===== config.mk =====
export PLATFORM = asap7
export DESIGN_NAME = uart_rx_ctrl
export DESIGN_NICKNAME = d
export VERILOG_FILES = /design/src/rtl/uart_rx_ctrl.sv
export SDC_FILE = /design/constraint.sdc
export NUM_CORES = 1
export LEC_CHECK = 0
export BUFFER_PORTS_ARGS = -buffer_cell BUFx4_ASAP7_75t_R
export CORE_ASPECT_RATIO = 0.8
export CORE_UTILIZATION = 49
export CORNER = BC
export CTS_BUF_LIST = BUFx4_ASAP7_75t_R BUFx8_ASAP7_75t_R
export DETAILED_ROUTE_END_ITERATION = 10
export PLACE_DENSITY = 0.71
export SKIP_CTS_REPAIR_TIMING = 1
export SYNTH_ARGS = -nofsm -noshare
export SYNTH_HDL_FRONTEND = slang
export SYNTH_SLANG_ARGS = --single-unit
export TNS_END_PERCENT = 1

===== constraint.sdc =====
# times in ps, capacitances in fF
create_clock -name CLK -period 520 [get_ports CLK]
set_clock_uncertainty 10 [all_clocks]
set_input_delay 78 -clock CLK [delete_from_list [all_inputs] [get_ports CLK]]
set_output_delay 78 -clock CLK [all_outputs]
set_load 2 [all_outputs]

===== src/rtl/uart_rx_ctrl.sv =====
// UART receiver sequencing controller: start detection, oversampling/bit counters,
// one-cycle check/shift enables and frame-valid generation.
module uart_rx_ctrl #(
    parameter int PRESCALE_W = 6,
    parameter int DATA_WIDTH = 8
) (
    input  logic                  CLK,
    input  logic                  RST,
    input  logic                  RX_IN,
    input  logic                  PAR_EN,
    input  logic [PRESCALE_W-1:0] Prescale,
    input  logic                  strt_glitch,
    input  logic                  par_err,
    input  logic                  stp_err,
    output logic                  dat_samp_en,
    output logic                  strt_chk_en,
    output logic                  deser_en,
    output logic                  par_chk_en,
    output logic                  stp_chk_en,
    output logic                  data_valid,
    output logic [PRESCALE_W-1:0] edge_cnt,
    output logic [3:0]            bit_cnt
);

    typedef enum logic [2:0] {IDLE, START, DATA, PARITY, STOP} state_t;

    localparam logic [PRESCALE_W-1:0] ONE          = PRESCALE_W'(1);
    localparam logic [PRESCALE_W-1:0] THREE        = PRESCALE_W'(3);
    localparam logic [PRESCALE_W-1:0] MIN_PRESCALE = PRESCALE_W'(8);
    localparam logic [3:0]            LAST_DATA    = 4'(DATA_WIDTH);

    state_t                state;
    logic [PRESCALE_W-1:0] prescale_q;
    logic                  par_en_q;
    logic                  err_flag;

    logic [PRESCALE_W-1:0] half;
    logic [PRESCALE_W-1:0] chk_prep;
    logic [PRESCALE_W-1:0] chk_eval;
    logic [PRESCALE_W-1:0] last_tick;
    logic                  wrap;

    // Enables are registered one tick early (H+1) so they are high exactly while edge_cnt == H+2.
    assign half      = {1'b0, prescale_q[PRESCALE_W-1:1]};
    assign chk_prep  = half + ONE;
    assign chk_eval  = half + THREE;
    assign last_tick = prescale_q - ONE;
    assign wrap      = (edge_cnt == last_tick);

    always_ff @(posedge CLK or negedge RST) begin
        if (!RST) begin
            state       <= IDLE;
            edge_cnt    <= '0;
            bit_cnt     <= '0;
            prescale_q  <= '0;
            par_en_q    <= 1'b0;
            err_flag    <= 1'b0;
            dat_samp_en <= 1'b0;
            strt_chk_en <= 1'b0;
            deser_en    <= 1'b0;
            par_chk_en  <= 1'b0;
            stp_chk_en  <= 1'b0;
            data_valid  <= 1'b0;
        end else begin
            strt_chk_en <= 1'b0;
            deser_en    <= 1'b0;
            par_chk_en  <= 1'b0;
            stp_chk_en  <= 1'b0;
            data_valid  <= 1'b0;

            if (state != IDLE) begin
                if (wrap) begin
                    edge_cnt <= '0;
                    bit_cnt  <= bit_cnt + 4'd1;
                end else begin
                    edge_cnt <= edge_cnt + ONE;
                end
            end

            case (state)
                IDLE: begin
                    edge_cnt <= '0;
                    bit_cnt  <= '0;
                    err_flag <= 1'b0;
                    if (!RX_IN && (Prescale >= MIN_PRESCALE)) begin
                        state       <= START;
                        prescale_q  <= Prescale;
                        par_en_q    <= PAR_EN;
                        dat_samp_en <= 1'b1;
                    end
                end
                START: begin
                    strt_chk_en <= (edge_cnt == chk_prep);
                    // A glitch abort takes priority over the end-of-bit wrap when they coincide.
                    if ((edge_cnt == chk_eval) && strt_glitch) begin
                        state       <= IDLE;
                        dat_samp_en <= 1'b0;
                        edge_cnt    <= '0;
                        bit_cnt     <= '0;
                    end else if (wrap) begin
                        state <= DATA;
                    end
                end
                DATA: begin
                    deser_en <= (edge_cnt == chk_prep);
                    if (wrap && (bit_cnt == LAST_DATA)) begin
                        state <= par_en_q ? PARITY : STOP;
                    end
                end
                PARITY: begin
                    par_chk_en <= (edge_cnt == chk_prep);
                    if (edge_cnt == chk_eval) begin
                        err_flag <= err_flag | par_err;
                    end
                    if (wrap) begin
                        state <= STOP;
                    end
                end
                STOP: begin
                    stp_chk_en <= (edge_cnt == chk_prep);
                    // Leave mid-stop-bit so a start edge right after the stop bit is caught.
                    if (edge_cnt == chk_eval) begin
                        data_valid  <= ~(err_flag | stp_err);
                        state       <= IDLE;
                        dat_samp_en <= 1'b0;
                        edge_cnt    <= '0;
                        bit_cnt     <= '0;
                        err_flag    <= 1'b0;
                    end
                end
                default: begin
                    state <= IDLE;
                end
            endcase
        end
    end

endmodule


===== asap7_excerpts/config.mk =====
# From asap7/config.mk (excerpt)
# The design's config.mk overrides what is set with ?=.
export DONT_USE_CELLS          = *x1p*_ASAP7* *xp*_ASAP7*
export DONT_USE_CELLS          += SDF* ICG*
export IO_PLACER_H             ?= M4
export IO_PLACER_V             ?= M5
export PLACE_DENSITY ?= 0.60
export MIN_ROUTING_LAYER       ?= M2
export MIN_CLK_ROUTING_LAYER   ?= M4
export MAX_ROUTING_LAYER       ?= M7

===== asap7_excerpts/tech.lef =====
# From asap7/lef/asap7_tech_1x_201209.lef (excerpt)
LAYER M1
  TYPE ROUTING ;
  DIRECTION VERTICAL ;
  PITCH 0.036 ;
  WIDTH 0.018 ;
END M1
LAYER M2
  TYPE ROUTING ;
  DIRECTION HORIZONTAL ;
  WIDTH 0.018 ;
  PITCH 0.045 0.036 ;
END M2
LAYER M3
  TYPE ROUTING ;
  DIRECTION VERTICAL ;
  PITCH 0.036 ;
  WIDTH 0.018 ;
END M3
LAYER M4
  TYPE ROUTING ;
  DIRECTION HORIZONTAL ;
  PITCH 0.048 ;
  WIDTH 0.024 ;
END M4
LAYER M5
  TYPE ROUTING ;
  DIRECTION VERTICAL ;
  PITCH 0.048 ;
  WIDTH 0.024 ;
END M5
LAYER M6
  TYPE ROUTING ;
  DIRECTION HORIZONTAL ;
  PITCH 0.064 ;
  WIDTH 0.032 ;
END M6
LAYER M7
  TYPE ROUTING ;
  DIRECTION VERTICAL ;
  PITCH 0.064 ;
  WIDTH 0.032 ;
  TYPE ROUTING ;
  DIRECTION VERTICAL ;
END M7
# From asap7/lef/asap7sc7p5t_28_R_1x_220121a.lef (excerpt)
SITE asap7sc7p5t
  CLASS CORE ;
  SIZE 0.054 BY 0.270 ;
END asap7sc7p5t

===== asap7_excerpts/setRC.tcl =====
# From asap7/setRC.tcl (excerpt)
# Resistance in kohm and capacitance in fF, per um of wire. Final timing uses extracted values instead.
set_layer_rc -layer M2 -resistance 4.62311E-02 -capacitance 1.84542E-01
set_layer_rc -layer M3 -resistance 3.63251E-02 -capacitance 1.53955E-01
set_layer_rc -layer M4 -resistance 2.03083E-02 -capacitance 1.89434E-01
set_layer_rc -layer M5 -resistance 1.93005E-02 -capacitance 1.71593E-01
set_layer_rc -layer M6 -resistance 1.18619E-02 -capacitance 1.76146E-01
set_layer_rc -layer M7 -resistance 1.25311E-02 -capacitance 1.47030E-01
set_wire_rc -signal -resistance 3.23151E-02 -capacitance 1.73323E-01
set_wire_rc -clock -resistance 5.13971E-02 -capacitance 1.44549E-01

===== asap7_excerpts/cells.lib =====
/* Excerpt of the cell library that the flow read, with its values unchanged. It holds, for a
   selection of cell families, the type with the most total area after synthesis of the first run.
   Some cells of the worst setup path after synthesis of the first run are included. Delay tables
   are given for some arcs of that path. All files have the units and conditions of the first. Other
   cells, attributes and tables are omitted. */
/* asap7/lib/NLDM/asap7sc7p5t_AO_RVT_FF_nldm_211120.lib.gz */
library (asap7sc7p5t_AO_RVT_FF_nldm_211120) {
  delay_model : table_lookup;
  capacitive_load_unit (1,ff);
  leakage_power_unit : "1pW";
  time_unit : "1ps";
  voltage_unit : "1V";
  input_threshold_pct_fall : 50;
  input_threshold_pct_rise : 50;
  nom_temperature : 0;
  nom_voltage : 0.77;
  output_threshold_pct_fall : 50;
  output_threshold_pct_rise : 50;
  slew_lower_threshold_pct_fall : 10;
  slew_lower_threshold_pct_rise : 10;
  slew_upper_threshold_pct_fall : 90;
  slew_upper_threshold_pct_rise : 90;
  operating_conditions (PVT_0P77V_0C) {
    process : 1;
    temperature : 0;
    voltage : 0.77;
  }
  cell (AO21x1_ASAP7_75t_R) {
    area : 0.08748;
    leakage_power () {
      value : 82.0151;
    }
    pin (Y) {
      direction : output;
      function : "(A1 * A2) + (B)";
    }
    pin (A1) {
      direction : input;
      capacitance : 0.620008;
      rise_capacitance : 0.620008;
      fall_capacitance : 0.611597;
    }
    pin (A2) {
      direction : input;
      capacitance : 0.634173;
      rise_capacitance : 0.634173;
      fall_capacitance : 0.634001;
    }
    pin (B) {
      direction : input;
      capacitance : 0.634463;
      rise_capacitance : 0.626818;
      fall_capacitance : 0.634463;
    }
  }
}
/* asap7/lib/NLDM/asap7sc7p5t_INVBUF_RVT_FF_nldm_220122.lib.gz */
library (asap7sc7p5t_INVBUF_RVT_FF_nldm_211120) {
  cell (INVx1_ASAP7_75t_R) {
    area : 0.04374;
    leakage_power () {
      value : 32.6162;
    }
    pin (Y) {
      direction : output;
      function : "!A";
    }
    pin (A) {
      direction : input;
      capacitance : 0.683716;
      rise_capacitance : 0.683678;
      fall_capacitance : 0.683716;
    }
  }
}
/* asap7/lib/NLDM/asap7sc7p5t_SIMPLE_RVT_FF_nldm_211120.lib.gz */
library (asap7sc7p5t_SIMPLE_RVT_FF_nldm_250407) {
  lu_table_template (delay_template_7x7) {
    variable_1 : input_net_transition;
    variable_2 : total_output_net_capacitance;
  }
  cell (AND3x1_ASAP7_75t_R) {
    area : 0.08748;
    cell_leakage_power : 64.4823;
    leakage_power () {
      value : 64.4823;
    }
    pin (Y) {
      direction : output;
      function : "(A * B * C)";
    }
    pin (A) {
      direction : input;
      capacitance : 0.653322;
      rise_capacitance : 0.652422;
      fall_capacitance : 0.653322;
    }
    pin (B) {
      direction : input;
      capacitance : 0.612447;
      rise_capacitance : 0.612447;
      fall_capacitance : 0.601276;
    }
    pin (C) {
      direction : input;
      capacitance : 0.645417;
      rise_capacitance : 0.645417;
      fall_capacitance : 0.633478;
    }
  }
  cell (AND4x2_ASAP7_75t_R) {
    area : 0.11664;
    pin (Y) {
      direction : output;
      function : "(A * B * C * D)";
      timing () {
        related_pin : "A";
        timing_sense : positive_unate;
        timing_type : combinational;
        cell_rise (delay_template_7x7) {
          index_1 ("5, 10, 20, 40, 80, 160, 320");
          index_2 ("1.44, 2.88, 5.76, 11.52, 23.04, 46.08, 92.16");
          values ( \
            "23.8422, 27.1183, 32.4436, 41.4227, 57.486, 88.2145, 149.085", \
            "25.0184, 28.2908, 33.6164, 42.599, 58.665, 89.3973, 150.262", \
            "27.6553, 30.9214, 36.2378, 45.2048, 61.2894, 92.0315, 152.904", \
            "32.4996, 35.8135, 41.1713, 50.1566, 66.2483, 97.0005, 157.877", \
            "39.3412, 42.6134, 47.9713, 57.1183, 73.4281, 104.274, 165.149", \
            "49.1133, 52.5121, 57.9154, 66.9776, 83.1702, 114.221, 175.365", \
            "62.9647, 66.6798, 72.4223, 81.64, 97.8888, 128.802, 189.971" \
          );
        }
      }
    }
    pin (A) {
      direction : input;
      capacitance : 0.656848;
      rise_capacitance : 0.655768;
      fall_capacitance : 0.656848;
    }
    pin (B) {
      direction : input;
      capacitance : 0.613642;
      rise_capacitance : 0.613642;
      fall_capacitance : 0.602716;
    }
    pin (C) {
      direction : input;
      capacitance : 0.611367;
      rise_capacitance : 0.611367;
      fall_capacitance : 0.600087;
    }
    pin (D) {
      direction : input;
      capacitance : 0.629098;
      rise_capacitance : 0.629098;
      fall_capacitance : 0.616871;
    }
  }
  cell (OR3x2_ASAP7_75t_R) {
    area : 0.10206;
    pin (Y) {
      direction : output;
      function : "(A) + (B) + (C)";
      timing () {
        related_pin : "C";
        timing_sense : positive_unate;
        timing_type : combinational;
        cell_rise (delay_template_7x7) {
          index_1 ("5, 10, 20, 40, 80, 160, 320");
          index_2 ("1.44, 2.88, 5.76, 11.52, 23.04, 46.08, 92.16");
          values ( \
            "12.4808, 14.7455, 18.8078, 26.5541, 41.8368, 72.2796, 133.058", \
            "14.0568, 16.3105, 20.375, 28.1299, 43.4194, 73.851, 134.651", \
            "16.7961, 19.055, 23.1142, 30.8695, 46.1696, 76.6161, 137.422", \
            "20.5138, 22.815, 26.9135, 34.7136, 50.0207, 80.4651, 141.268", \
            "25.2452, 27.6359, 31.7748, 39.5395, 54.8704, 85.3567, 146.15", \
            "30.8056, 33.498, 37.6854, 45.4625, 60.7026, 91.1977, 152.028", \
            "36.8221, 39.8304, 44.447, 52.3758, 67.5624, 97.9485, 158.842" \
          );
        }
      }
    }
    pin (A) {
      direction : input;
      capacitance : 0.654571;
      rise_capacitance : 0.654571;
      fall_capacitance : 0.653536;
    }
    pin (B) {
      direction : input;
      capacitance : 0.613134;
      rise_capacitance : 0.601292;
      fall_capacitance : 0.613134;
    }
    pin (C) {
      direction : input;
      capacitance : 0.643408;
      rise_capacitance : 0.630368;
      fall_capacitance : 0.643408;
    }
  }
  cell (XNOR2x2_ASAP7_75t_R) {
    area : 0.16038;
    cell_leakage_power : 154.365;
    leakage_power () {
      value : 154.365;
    }
    pin (Y) {
      direction : output;
      function : "(A * B) + (!A * !B)";
    }
    pin (A) {
      direction : input;
      capacitance : 1.08224;
      rise_capacitance : 1.07583;
      fall_capacitance : 1.08224;
    }
    pin (B) {
      direction : input;
      capacitance : 1.01434;
      rise_capacitance : 1.01434;
      fall_capacitance : 0.918217;
    }
  }
}
/* asap7/lib/NLDM/asap7sc7p5t_SEQ_RVT_FF_nldm_220123.lib */
library (asap7sc7p5t_SEQ_RVT_FF_nldm_220123) {
  cell (DFFASRHQNx1_ASAP7_75t_R) {
    area : 0.37908;
    leakage_power () {
      value : 190.671;
    }
    pin (QN) {
      direction : output;
      function : "IQN";
    }
    pin (CLK) {
      direction : input;
      capacitance : 0.503152;
      rise_capacitance : 0.503152;
      fall_capacitance : 0.502958;
    }
    pin (D) {
      direction : input;
      capacitance : 0.623429;
      rise_capacitance : 0.623429;
      fall_capacitance : 0.620511;
    }
    pin (RESETN) {
      direction : input;
      capacitance : 0.802909;
      rise_capacitance : 0.802909;
      fall_capacitance : 0.800303;
    }
    pin (SETN) {
      direction : input;
      capacitance : 1.16446;
      rise_capacitance : 1.16211;
      fall_capacitance : 1.16446;
    }
    ff (IQN,IQNN) {
      clear : "!SETN";
      clocked_on : "CLK";
      next_state : "!D";
      preset : "!RESETN";
    }
  }
}

-- Word level (Yosys, flattened, before mapping)
Cells that the tools add are included.
- latch bits: 0
- RAM bits: 0
- bits of input ports: 13
- output and inout bits: 16
- ROM bits: 0
- memories: 0
- register bits: 27
- reduce and logical (&&, ||, !) cells: 12
- shift-type cells: 0
- multipliers: 0
- divide/modulo/power cells: 0
- $add $sub $neg: 5
- bitwise operators: 3
- eq/ne operators: 15
- multiplexer cells: 30
- order comparisons: 1
- operators with widths (cell ; number):
    $mux W6 ; 4
    $mux W3 ; 7
    $eq A6 B6 Y1 ; 3
    $pmux W6 S3 ; 1
    $mux W4 ; 4
    $pmux W3 S5 ; 1
    $ne A2 B2 Y1 const B ; 6
    $pmux W4 S3 ; 1
    $mux W1 ; 10
    $reduce_bool A3 Y1 ; 3
    $add A5 B1 Y6 const B ; 1
    $add A5 B2 Y6 const B ; 1
    $add A6 B1 Y6 const B ; 1
    $eq A3 B2 Y1 const B ; 2
    $ge A6 B4 Y1 const B ; 1
    $pmux W1 S3 ; 2
    $sub A6 B1 Y6 const B ; 1
    $reduce_and A5 Y1 ; 1
    $add A4 B1 Y4 const B ; 1
    $eq A4 B4 Y1 const B ; 1
    $reduce_and A4 Y1 ; 1
    $eq A3 B1 Y1 const B ; 1
    $eq A3 B3 Y1 const B ; 1
    $logic_and A1 B1 Y1 ; 3
    other kinds (7) ; 8

-- Logic depth before layout (Yosys ltp)
Gate-level depths: netlist of the first run.
- depth in word-level cells: 6
- gate-level depth with buffers: 11
- depth with buffers taken out: 8

-- Worst setup path before layout of the first run
Ideal clock, no wire load.
- path type: reg2reg
- start point: register prescale_q[1]
- end point: register bit_cnt[3]
- cell stages (with the launch flop): 10
- path slack: 251.8 ps
- data arrival time: 243.6 ps
- clock period less this slack: 268.2 ps
- buffers on the path: 1
- path through: DFFASRHQNx1 > BUFx6f > AND4x2 > XNOR2x1 > OR3x1 > AOI221x1 > NAND3x1 > OR3x2 > XNOR2x2 > AND2x4
- word-level cells in the longest chain between the ends: 6
- elaborated cells between the ends (all ways): 10
- ends and longest elaborated chain (element ; line ; text):
    start: declaration ; 33 ; logic [PRESCALE_W-1:0] prescale_q;
    start signal: assignment ; 87 ; prescale_q <= Prescale;
    $sub A6 B1 Y6 ; 47 ; assign last_tick = prescale_q - ONE;
    $eq A6 B6 Y1 ; 48 ; assign wrap = (edge_cnt == last_tick);
    $mux W4 ; 72 ; if (wrap) begin
    $mux W4 ; 71 ; if (state != IDLE) begin
    $mux W4 (on tied branches) ; 122, 95 ;
    $pmux W4 S3 (*) ; 80 ; case (state)
    end signal: assignment ; 74 ; bit_cnt <= bit_cnt + 4'd1;
    end: declaration ; 22 ; output logic [3:0] bit_cnt
Every way passes the cells marked *; elsewhere a longest branch is shown, timed or not.
A chain may end at the register's enable or synchronous reset.

-- Worst setup path in the final report of the first run
- start point: register prescale_q[3]
- end point: register edge_cnt[5]
- word-level cells in the longest chain between the ends: 6
- elaborated cells between the ends (all ways): 10
- ends and longest elaborated chain (element ; line ; text):
    $sub A6 B1 Y6 ; 47 ;
    $eq A6 B6 Y1 ; 48 ;
    $mux W6 ; 72 ;
    $mux W6 ; 71 ;
    $mux W6 (on tied branches) ; 122, 95 ;
    $pmux W6 S3 (*) ; 80 ;
    end signal: assignment ; 76 ; edge_cnt <= edge_cnt + ONE;
    end: declaration ; 21 ; output logic [PRESCALE_W-1:0] edge_cnt,
Marked as above.

-- The excerpt's cells in the synthesized netlist of the first run
- instances and area (library cell ; number ; total area (um2)):
    DFFASRHQNx1 ; 27 ; 10.235
    AO21x1 ; 19 ; 1.662
    XNOR2x2 ; 10 ; 1.604
    AND3x1 ; 14 ; 1.225
    INVx1 ; 28 ; 1.225
    AND4x2 ; 1 ; 0.117
    OR3x2 ; 1 ; 0.102
    other types (30) ; 108 ; 12.131
    total ; 208 ; 28.300

-- Cell delays on the worst setup path before layout of the first run
Ideal clock, no wire load.
- path type: reg2reg
- clock arrival at the launching flip-flop: 0.0 ps
- arcs (library cell ; arc ; edges ; input slew (ps) ; output load (fF) ; arc delay (ps)):
    DFFASRHQNx1 ; CLK->QN ; rise->rise ; 0.0 ; 3.54 ; 47.0
    BUFx6f ; A->Y ; rise->rise ; 31.2 ; 7.14 ; 19.7
    AND4x2 ; A->Y ; rise->rise ; 11.2 ; 3.64 ; 30.0
    XNOR2x1 ; B->Y ; rise->rise ; 19.0 ; 0.63 ; 16.6
    OR3x1 ; C->Y ; rise->rise ; 14.0 ; 0.92 ; 13.9
    AOI221x1 ; A2->Y ; rise->fall ; 8.2 ; 4.85 ; 30.0
    NAND3x1 ; C->Y ; fall->rise ; 54.5 ; 2.89 ; 32.5
    OR3x2 ; C->Y ; rise->rise ; 36.4 ; 1.63 ; 20.1
    XNOR2x2 ; B->Y ; rise->rise ; 8.5 ; 1.09 ; 20.8
    AND2x4 ; B->Y ; rise->rise ; 8.1 ; 0.62 ; 13.0
- data arrival time: 243.6 ps
- data required time: 495.4 ps
- path slack: 251.8 ps

==> results.yml, run 1 <==
layout:
  final_cell_mix: "32 x BUFx4, 28 x INVx1, 27 x DFFASRHQNx1, 27 x TIEHIx1, 19 x AO21x1"
  fin_cells: 301
  area_growth_pct: 15.1
  drive_gt1_frac: 0.316
  seq_area_um2: 10.2
  layout_commonest_cell: "BUFx4"
  nets: 267
  diodes: 0
  stdcell_area_um2: 32.6
  fillers: 323
  multi_input_area_um2: 15.0
power:
  p_sw_frac: 0.431
  power_switching_mw: 0.220
  powerDensity_nw_per_um2: 15700
  power.internal_mw: 0.291
  leakage_nw: 17.4
  pwr-share-seq: 0.310
  p_clk_frac: 0.082
  vdd_drop_max_v: 0.00315
  comb_power_share: 0.609
hold_path:
  hold_path.class: "reg -> reg"
floorplan:
  fp-row-count: 24
  dieArea_um2: 92.3
  start_util: 0.518
  core_um2: 54.6
  die_w_um: 10.5
  ios: 29
  die_h_um: 8.80
timing:
  setup_viol: 0
  period_minus_slack_ps: 302
  rsz0062_at_grt: "false"
  tightest_slew_ps: 82.0
  max_slew_margin: 0.744
  setup_tns_ps: 0
  fin_crit_sh: 0.580
  hold_viol_final: 0
  fmax_ghz: 3.31
  drv_slew: 0
detailed_routing:
  wl_per_cell_um: 1.54
  via_per_inst: 6.35
  drc: 0
  wirelength_um: 464
  via_count: 1912
  drt_pass1_iterations: 4
  drtAntennaViolNets: 0
  drtIter0Drc: 42
synth:
  synth_cell_types: 37
  synth-compound-area-share: 0.176
  synth_cells: 208
  async_flop_share: 1.00
  yosys_register_bits: 27
  ys_warn_count: 1
  ys_seq_area_frac: 0.362
  synthSimpleGateAreaFrac: 0.249
  netlist_area_um2: 28.3
  synth_fa_ha_area_frac: 0
  synth_comb_area_leader: "simple AND/OR/NAND/NOR gates"
  syn_area_per_cell_um2: 0.136
  ys.flop_type: "DFFASRHQNx1"
  synth_xor_area_frac: 0.104
placed_design:
  portBuffers: 28
  dp.cells: 297
  place_area_um2: 32.2
  place.gp.congestion: 0.516
  dp_hpwl_um: 372
grt:
  grt_usage: 0.0666
  grt_pass1_vias: 1795
  grt_start_max_net_pins: 28
  grt_first_pass_wirelength_um: 803
  grt-ovfl-total: 0
setup_path:
  end_kind: "register"
  rrSetupSlack_ps: 218
  crit_fanout: 10
  start_kind: "register"
  worstPathArrival_ps: 320
  reg2reg_to: "edge_cnt[5]"
  crit_type: "reg -> reg"
  critPathLaunch: "prescale_q[3]"
  worstRegToRegCells: 8
  r2r_start: "prescale_q[3]"
  crit_required_ps: 538
  crit_end: "edge_cnt[5]"
outcome:
  outcome: "completed"
clock_tree:
  cts_tree: "done"
  clockBufferDepth: 2
  cts_buffers: 3
  htree_num_levels: 1
  cts_sinks: 27
  root_buffer: "BUFx4"
  path_clk_slew_ps: 21
  clk_latency_ps: 41
job:
  cap_violations: 0
[through the flow]
| stage | setup WS (ps) | utilization | power (mW) | hold slack, ps |
|---|---|---|---|---|
| final | 218 | 0.597 | 0.511 | 31.3 |
| after floorplan | 252 | - | 0.459 | 28.6 |
| after global routing | 210 | 0.597 | 0.533 | 33.9 |
| after global placement | 224 | 0.589 | 0.470 | 31.5 |
| after detailed placement | 219 | 0.589 | 0.472 | 31.1 |
| after CTS | 217 | 0.597 | 0.513 | 31.8 |
[layer usage]
metal,share of wire,wire length (µm),global-route usage,vias up
M1,-,-,-,744
M2,0.42,194,0.164,1038
M3,0.45,208,0.120,112
M4,0.10,47,0.0264,18
M5,0.028,13,0.0153,0
M6,0,0,0,0
M7,0,0,0,-
[worst max-delay path, cell delays in order, from the launching register on]
cell         delay, ps
DFFASRHQNx1         76
XOR2x2              32
OA21x2              13
AO32x1              21
OA211x2             34
OA21x2              25
OR2x2               17
AO21x1              40
AOI21x1             17
[worst min-delay path by stage]
stage             start       end  slack [ps]  cells after the start
6_report       err_flag  err_flag          31                      1
5_1_grt        err_flag  err_flag          34                      1
4_1_cts        err_flag  err_flag          32                      1
3_5_place_dp   err_flag  err_flag          31                      1
3_3_place_gp   err_flag  err_flag          31                      1
2_1_floorplan  err_flag  err_flag          29                      1
[area by class of cell]
class,instances,share of cell area
tie,27,0.0362
timing repair buffer,28,0.0877
sequential,27,0.314
tap,48,0.0430
clock buffer,4,0.0125
multi-input combinational,135,0.460
inverter,32,0.0465
[kinds of logic (layout without fill, tap and decap cells)]
logic type | after synthesis | after routing
AOI/OAI and AO/OA | 45 | 45
xor gates and xnor gates | 18 | 18
buffers and inverters | 45 | 64
DFF | 27 | 27
and+or+nand+nor | 72 | 72
other | 1 | 27
[power by group through the flow]
| stage | Combinational [mW] | Clock (mW) | Sequential [mW] |
|---|---|---|---|
| after CTS | 0.312 | 0.0423 | 0.159 |
| after floorplan | 0.336 | 0 | 0.123 |
| final | 0.311 | 0.0417 | 0.158 |
| after detailed placement | 0.311 | 0 | 0.161 |
| after global placement | 0.310 | 0 | 0.160 |
| after global routing | 0.326 | 0.0443 | 0.162 |
[registers in the layout, indices dropped and copies added, names as in the netlist]
register     cells
stp_chk_en       1
strt_chk_en      1
deser_en         1
prescale_q       6
edge_cnt         6
bit_cnt          4
dat_samp_en      1
par_en_q         1
state            3
par_chk_en       1
err_flag         1
data_valid       1
[Yosys cell counts, types with 2 or more instances]
cell type,instances,area (µm²)
XOR2x2,4,0.642
OA211x2,4,0.467
XNOR2x1,4,0.700
AO32x1,2,0.233
AND2x2,8,0.700
OR4x1,6,0.612
OAI21x1,4,0.467
INVx2,2,0.117
NOR2x1,12,1.05
AND4x1,4,0.408
XNOR2x2,10,1.60
NOR2x2,4,0.583
AO21x1,19,1.66
OA21x2,7,0.714
BUFx6f,7,1.02
AOI21x1,3,0.350
BUFx2,4,0.292
OR2x2,2,0.175
NAND2x1,6,0.525
AND2x4,2,0.292
AOI211x1,3,0.525
INVx1,28,1.22
OR3x1,9,0.787
AND3x1,14,1.22
DFFASRHQNx1,27,10.2
NOR3x1,2,0.321
Power figures use the tool's default switching activity.
==> run 2: changes to the inputs <==
--- a/config.mk
+++ b/config.mk
@@ -5,13 +5,14 @@
 export SDC_FILE = /design/constraint.sdc
 export NUM_CORES = 1
 export LEC_CHECK = 0
+export ABC_AREA = 1
 export BUFFER_PORTS_ARGS = -buffer_cell BUFx4_ASAP7_75t_R
 export CORE_ASPECT_RATIO = 0.8
 export CORE_UTILIZATION = 49
 export CORNER = BC
 export CTS_BUF_LIST = BUFx4_ASAP7_75t_R BUFx8_ASAP7_75t_R
 export DETAILED_ROUTE_END_ITERATION = 10
-export PLACE_DENSITY = 0.71
+export PLACE_DENSITY = 0.73
 export SKIP_CTS_REPAIR_TIMING = 1
 export SYNTH_ARGS = -nofsm -noshare
 export SYNTH_HDL_FRONTEND = slang
==> constraint.sdc (replaced) <==
# times in ps, capacitances in fF
create_clock -name CLK -period 270 [get_ports CLK]
set_clock_uncertainty 10 [all_clocks]
set_input_delay 40.5 -clock CLK [delete_from_list [all_inputs] [get_ports CLK]]
set_output_delay 40.5 -clock CLK [all_outputs]
set_load 2 [all_outputs]
==> run 2 against run 1 <==
Via count is 3.2% higher. Wire length increased by 6.3%. First-iteration DRC count fell by 76%. Sequential share of layout area shrank 3.4 points. Clock power grew 88%. Cell count is 16% higher. Critical path depth is 3 higher. Non-clock buffer count grew 13. Combinational power grew to 2.6 times the previous value. Maximum frequency rose by 17%. Die area increased by 5.0%.
==> results.yml, run 2 <==
layout:
  fillers: 333
  nets: 314
  area_growth_pct: 21.3
  reg_top3: "edge_cnt x6, prescale_q x6, bit_cnt x4"
  multi_input_area_um2: 17.5
  fin_cells: 350
  drive_gt1_frac: 0.270
  seq_area_um2: 10.2
  diodes: 0
  layout_commonest_cell: "NOR2x1"
  final_cell_mix: "43 x NOR2x1, 37 x INVx1, 32 x BUFx4"
timing:
  period_minus_slack_ps: 257
  fmax_ghz: 3.89
  max_slew_margin: 0.707
  hold_viol_final: 0
  tightest_slew_ps: 93.7
  fin_crit_sh: 0.952
  setup_tns_ps: 0
  drv_slew: 0
  setup_viol: 0
  rsz0062_at_grt: "false"
synth:
  synth_area_leaders: "DFFASRHQNx1 34%, NOR2x1 12%, XOR2x2 9.1%"
  synth_most_common_cell: "NOR2x1"
  synth_top_area_cell: "DFFASRHQNx1"
  netlist.area_leader.share: 0.340
  synth_cells: 236
  syn_area_per_cell_um2: 0.128
  yosys_register_bits: 27
  synth_common_cells: "43 x NOR2x1, 37 x INVx1, 27 x DFFASRHQNx1"
  ys_warn_count: 1
  ys.flop_type: "DFFASRHQNx1"
  synth_cell_types: 26
  netlist_area_um2: 30.1
  async_flop_share: 1.00
  ys_seq_area_frac: 0.340
setup_path:
  crit_type: "reg -> reg"
  start_kind: "register"
  rrSetupSlack_ps: 13
  reg2reg_to: "edge_cnt[3]"
  worstPathArrival_ps: 275
  r2r_start: "prescale_q[2]"
  end_kind: "register"
  worstRegToRegCells: 11
  crit_required_ps: 288
  crit_fanout: 8
grt:
  grt_first_pass_wirelength_um: 824
  grt_start_max_net_pins: 28
  grt_usage: 0.0683
  grt-ovfl-total: 0
  grt_pass1_vias: 1872
clock_tree:
  clk_latency_ps: 41
  cts_buffers: 3
  cts_sinks: 27
  clockBufferDepth: 2
  path_clk_slew_ps: 20
  htree_num_levels: 1
  root_buffer: "BUFx4"
  cts_tree: "done"
detailed_routing:
  wirelength_um: 493
  wl_per_cell_um: 1.41
  drt_pass1_iterations: 2
  via_count: 1974
  m4_length_um: 54
  drtAntennaViolNets: 0
  route.m3.wl_um: 223
  drc: 0
  drtIter0Drc: 10
  wirelength_m2_um: 203
  via_per_inst: 5.64
floorplan:
  ios: 29
  core_um2: 58.7
  die_w_um: 10.8
  fp-row-count: 25
  start_util: 0.513
  dieArea_um2: 97.0
  die_h_um: 9.01
power:
  leakage_nw: 19.6
  vdd_drop_max_v: 0.00591
  powerDensity_nw_per_um2: 30300
  finalPower_mw: 1.11
hold_path:
  hold_path.class: "in -> reg"
  hold_end: "prescale_q[2]"
  hold_depth: 2
  min-delay-start: "Prescale[2]"
placed_design:
  dp.cells: 343
  dp_hpwl_um: 421
  place.gp.congestion: 0.535
  portBuffers: 28
job:
  cap_violations: 0
outcome:
  outcome: "completed"
## run 2: cell types whose count changed in the layout (fill, tap and decap cells not counted), sizes merged, moves of 5 or more
cell | previous run | this run
NOR2 | 16 | 45
NAND2 | 6 | 27
OAI21 | 4 | 18
XOR2 | 4 | 18
BUF | 32 | 45
AOI21 | 3 | 13
OR3 | 10 | 0
XNOR2 | 14 | 4
AO21 | 19 | 10
INV | 32 | 39
AND3 | 14 | 8
OA21 | 7 | 1
OR4 | 6 | 1
## run 2: power breakdown
group | internal [mW] | leakage [nW] | switching (mW) | total (mW)
clock | 0.0356 | 0.304 | 0.0428 | 0.0784
sequential | 0.180 | 2.88 | 0.0513 | 0.231
combinational | 0.349 | 16.4 | 0.449 | 0.798
total | 0.564 | 19.6 | 0.543 | 1.11
## run 2: per-stage QoR
stage / setup WS [ps] / hold WS [ps] / instance area [µm²] / util
finish: 13.0 / 5.64 / 36.5 / 0.622
global placement: 2.91 / 28.9 / 35.8 / 0.609
floorplan: 28.0 / 13.6 / 31.2 / -
CTS: -1.42 / -3.78 / 36.2 / 0.616
detailed placement: 0.784 / 28.5 / 35.8 / 0.609
global route: 1.14 / 4.29 / 36.5 / 0.622
## run 2: worst max-delay path by stage
stage | startpoint | endpoint | slack, ps | cells past startpoint
after floorplan | prescale_q[2] | bit_cnt[3] | 28 | 12
after global placement | prescale_q[1] | bit_cnt[3] | 3 | 11
after detailed placement | prescale_q[1] | bit_cnt[3] | 0.8 | 11
after CTS | prescale_q[1] | bit_cnt[3] | -1 | 11
after global routing | prescale_q[2] | edge_cnt[3] | 1 | 11
final | prescale_q[2] | edge_cnt[3] | 13 | 11
## run 2: logic make-up (layout without fill, tap and decap cells)
logic type | after synthesis | in the layout | synth area share
AOI/OAI and AO/OA | 43 | 43 | 0.158
xor gates and xnor gates | 22 | 22 | 0.118
buffers and inverters | 46 | 84 | 0.0804
DFF | 27 | 27 | 0.340
other | 1 | 27 | 0.00145
and+or+nand+nor | 97 | 97 | 0.302
## run 2: area by class of cell
class,instances,area share
Clock buffer,4,0.0112
Inverter,39,0.0475
Multi-Input combinational cell,162,0.478
Sequential cell,27,0.280
Tap cell,50,0.0399
Tie cell,27,0.0323
Timing Repair Buffer,41,0.111
## run 2: worst max-delay path, cell delays in order (launching register included)
cell,delay (ps)
DFFASRHQNx1,51
BUFx3,26
NAND2x2,12
NOR2x1,14
OAI21x1,10
NAND2x1,12
NOR2x1,9
NAND2x1,14
OAI21x1,18
AOI21x1,25
OAI21x1,26
NOR3x1,13
## run 2: routing by layer
layer	GRT usage	vias to the layer above	part of all wire
M1	-	826	-
M2	0.163	1032	0.41
M3	0.130	103	0.45
M4	0.0269	13	0.11
M5	0.0140	0	0.024
M6	0	0	0
M7	0	-	0
==> run 3: changes to the inputs <==
--- a/config.mk
+++ b/config.mk
@@ -7,12 +7,15 @@
 export LEC_CHECK = 0
 export ABC_AREA = 1
 export BUFFER_PORTS_ARGS = -buffer_cell BUFx4_ASAP7_75t_R
+export CELL_PAD_IN_SITES_DETAIL_PLACEMENT = 0
+export CELL_PAD_IN_SITES_GLOBAL_PLACEMENT = 2
 export CORE_ASPECT_RATIO = 0.8
-export CORE_UTILIZATION = 49
+export CORE_MARGIN = 2.5
+export CORE_UTILIZATION = 35
 export CORNER = BC
 export CTS_BUF_LIST = BUFx4_ASAP7_75t_R BUFx8_ASAP7_75t_R
 export DETAILED_ROUTE_END_ITERATION = 10
-export PLACE_DENSITY = 0.73
+export PLACE_DENSITY_LB_ADDON = 0.1
 export SKIP_CTS_REPAIR_TIMING = 1
 export SYNTH_ARGS = -nofsm -noshare
 export SYNTH_HDL_FRONTEND = slang
==> run 3 against run 2 <==
Clock-buffer cell count stayed put. Cell count is 3.7% higher. Core utilization is 16 points lower. Maximum frequency is 0.11% lower. Hold slack worse by 0.41 ps. Worst setup slack worse by 0.28 ps. Via count is 0.81% lower. Critical path depth is 1 higher. First-iteration DRC count grew to 2.6 times the previous value. Power is 2.9% higher. Final area is 2.0% higher. Non-clock buffer count is 5 higher. Largest cell class unchanged.
==> results.yml, run 3 (synthesis results as in run 2) <==
outcome:
  outcome: "completed"
layout:
  fillers: 463
  layout_commonest_cell: "NOR2x1"
  drive_gt1_frac: 0.279
  multi_input_area_um2: 17.4
  area_growth_pct: 23.7
  seq_area_um2: 10.2
  stdcell_area_um2: 37.3
  nets: 319
  diodes: 0
  final_cell_mix: "43 x NOR2x1, 37 x INVx1, 32 x BUFx4"
  reg_top3: "edge_cnt x6, prescale_q x6, bit_cnt x4"
placed_design:
  dp_hpwl_um: 499
  place.gp.congestion: 0.532
  place_area_um2: 36.2
  portBuffers: 28
timing:
  period_minus_slack_ps: 257
  setup_tns_ps: 0
  drv_slew: 0
  setup_viol: 0
  hold_viol_final: 0
  rsz0062_at_grt: "false"
  max_slew_margin: 0.710
  fmax_ghz: 3.89
  fin_crit_sh: 0.953
  tightest_slew_ps: 92.8
detailed_routing:
  drtAntennaViolNets: 0
  via_count: 1958
  drtIter0Drc: 26
  wirelength_um: 579
  via_per_inst: 5.39
  drc: 0
  wl_per_cell_um: 1.60
  m4_length_um: 58
  route.m3.wl_um: 226
  wirelength_m2_um: 278
  drt_pass1_iterations: 3
floorplan:
  ios: 29
  core_um2: 80.8
  die_h_um: 13.3
  dieArea_um2: 204
  fp-row-count: 29
  start_util: 0.373
  die_w_um: 15.4
clock_tree:
  htree_num_levels: 1
  cts_buffers: 3
  clk_latency_ps: 41
  cts_tree: "done"
  cts_sinks: 27
  path_clk_slew_ps: 21
  clockBufferDepth: 2
  root_buffer: "BUFx4"
grt:
  grt-ovfl-total: 0
  grt_first_pass_wirelength_um: 916
  grt_pass1_vias: 1809
  grt_usage: 0.0347
  grt_start_max_net_pins: 28
hold_path:
  hold_path.class: "in -> reg"
setup_path:
  reg2reg_to: "bit_cnt[3]"
  end_kind: "register"
  start_kind: "register"
  rrSetupSlack_ps: 13
  crit_type: "reg -> reg"
  crit_end: "bit_cnt[3]"
  worstPathArrival_ps: 278
  r2r_start: "prescale_q[1]"
  crit_required_ps: 291
  worstRegToRegCells: 12
  critPathLaunch: "prescale_q[1]"
  crit_fanout: 4
job:
  cap_violations: 0
power:
  leakage_nw: 20.1
  vdd_drop_max_v: 0.00551
  powerDensity_nw_per_um2: 30600
-- run 3: cell type report --
| class | instances | area share |
|---|---|---|
| Multi-Input combinational cell | 162 | 0.467 |
| Sequential cell | 27 | 0.275 |
| Timing Repair Buffer | 46 | 0.123 |
| Inverter | 39 | 0.0466 |
| Tap cell | 58 | 0.0454 |
| Tie cell | 27 | 0.0317 |
| Clock buffer | 4 | 0.0110 |
-- run 3: report_power, final --
part | internal, mW | total, mW | leakage (nW) | switching (mW)
combinational | 0.374 | 0.824 | 17.0 | 0.450
sequential | 0.180 | 0.235 | 2.88 | 0.0551
clock | 0.0357 | 0.0805 | 0.304 | 0.0448
total | 0.590 | 1.14 | 20.1 | 0.549
-- run 3: critical path: stages, from the launching register on --
cell and delay (ps):
DFFASRHQNx1 53, BUFx6f 19, NAND3x1 22, NOR2x2 19, NAND2x1 15, NOR2x1 11, NOR2x1 12, NOR2x2 16
NAND2x2 16, INVx1 9, NAND2x1 13, XOR2x2 23, NOR2x1 7
-- run 3: metal layers --
metal / share of wire / track usage
M7: 0 / 0
M6: 0 / 0
M5: 0.024 / 0.00682
M4: 0.10 / 0.0216
M3: 0.39 / 0.0559
M2: 0.48 / 0.0868
-- run 3: worst min path at each step --
stage / start / end / cells past startpoint
final: Prescale[2] / prescale_q[2] / 2
after global routing: PAR_EN / par_en_q / 2
after CTS: RST / bit_cnt[2] / 1
after detailed placement: dat_samp_en / dat_samp_en / 1
after global placement: dat_samp_en / dat_samp_en / 1
after floorplan: RST / bit_cnt[0] / 0
-- run 3: through the flow --
stage	cells	setup slack (ps)	utilization	power [mW]	hold WS [ps]
global placement	353	10.5	0.448	1.03	28.5
global route	363	1.02	0.461	1.19	3.24
finish	363	12.7	0.461	1.14	5.23
floorplan	262	28.0	-	0.921	13.6
detailed placement	353	10.4	0.448	1.03	28.4
CTS	357	6.15	0.454	1.11	-4.52
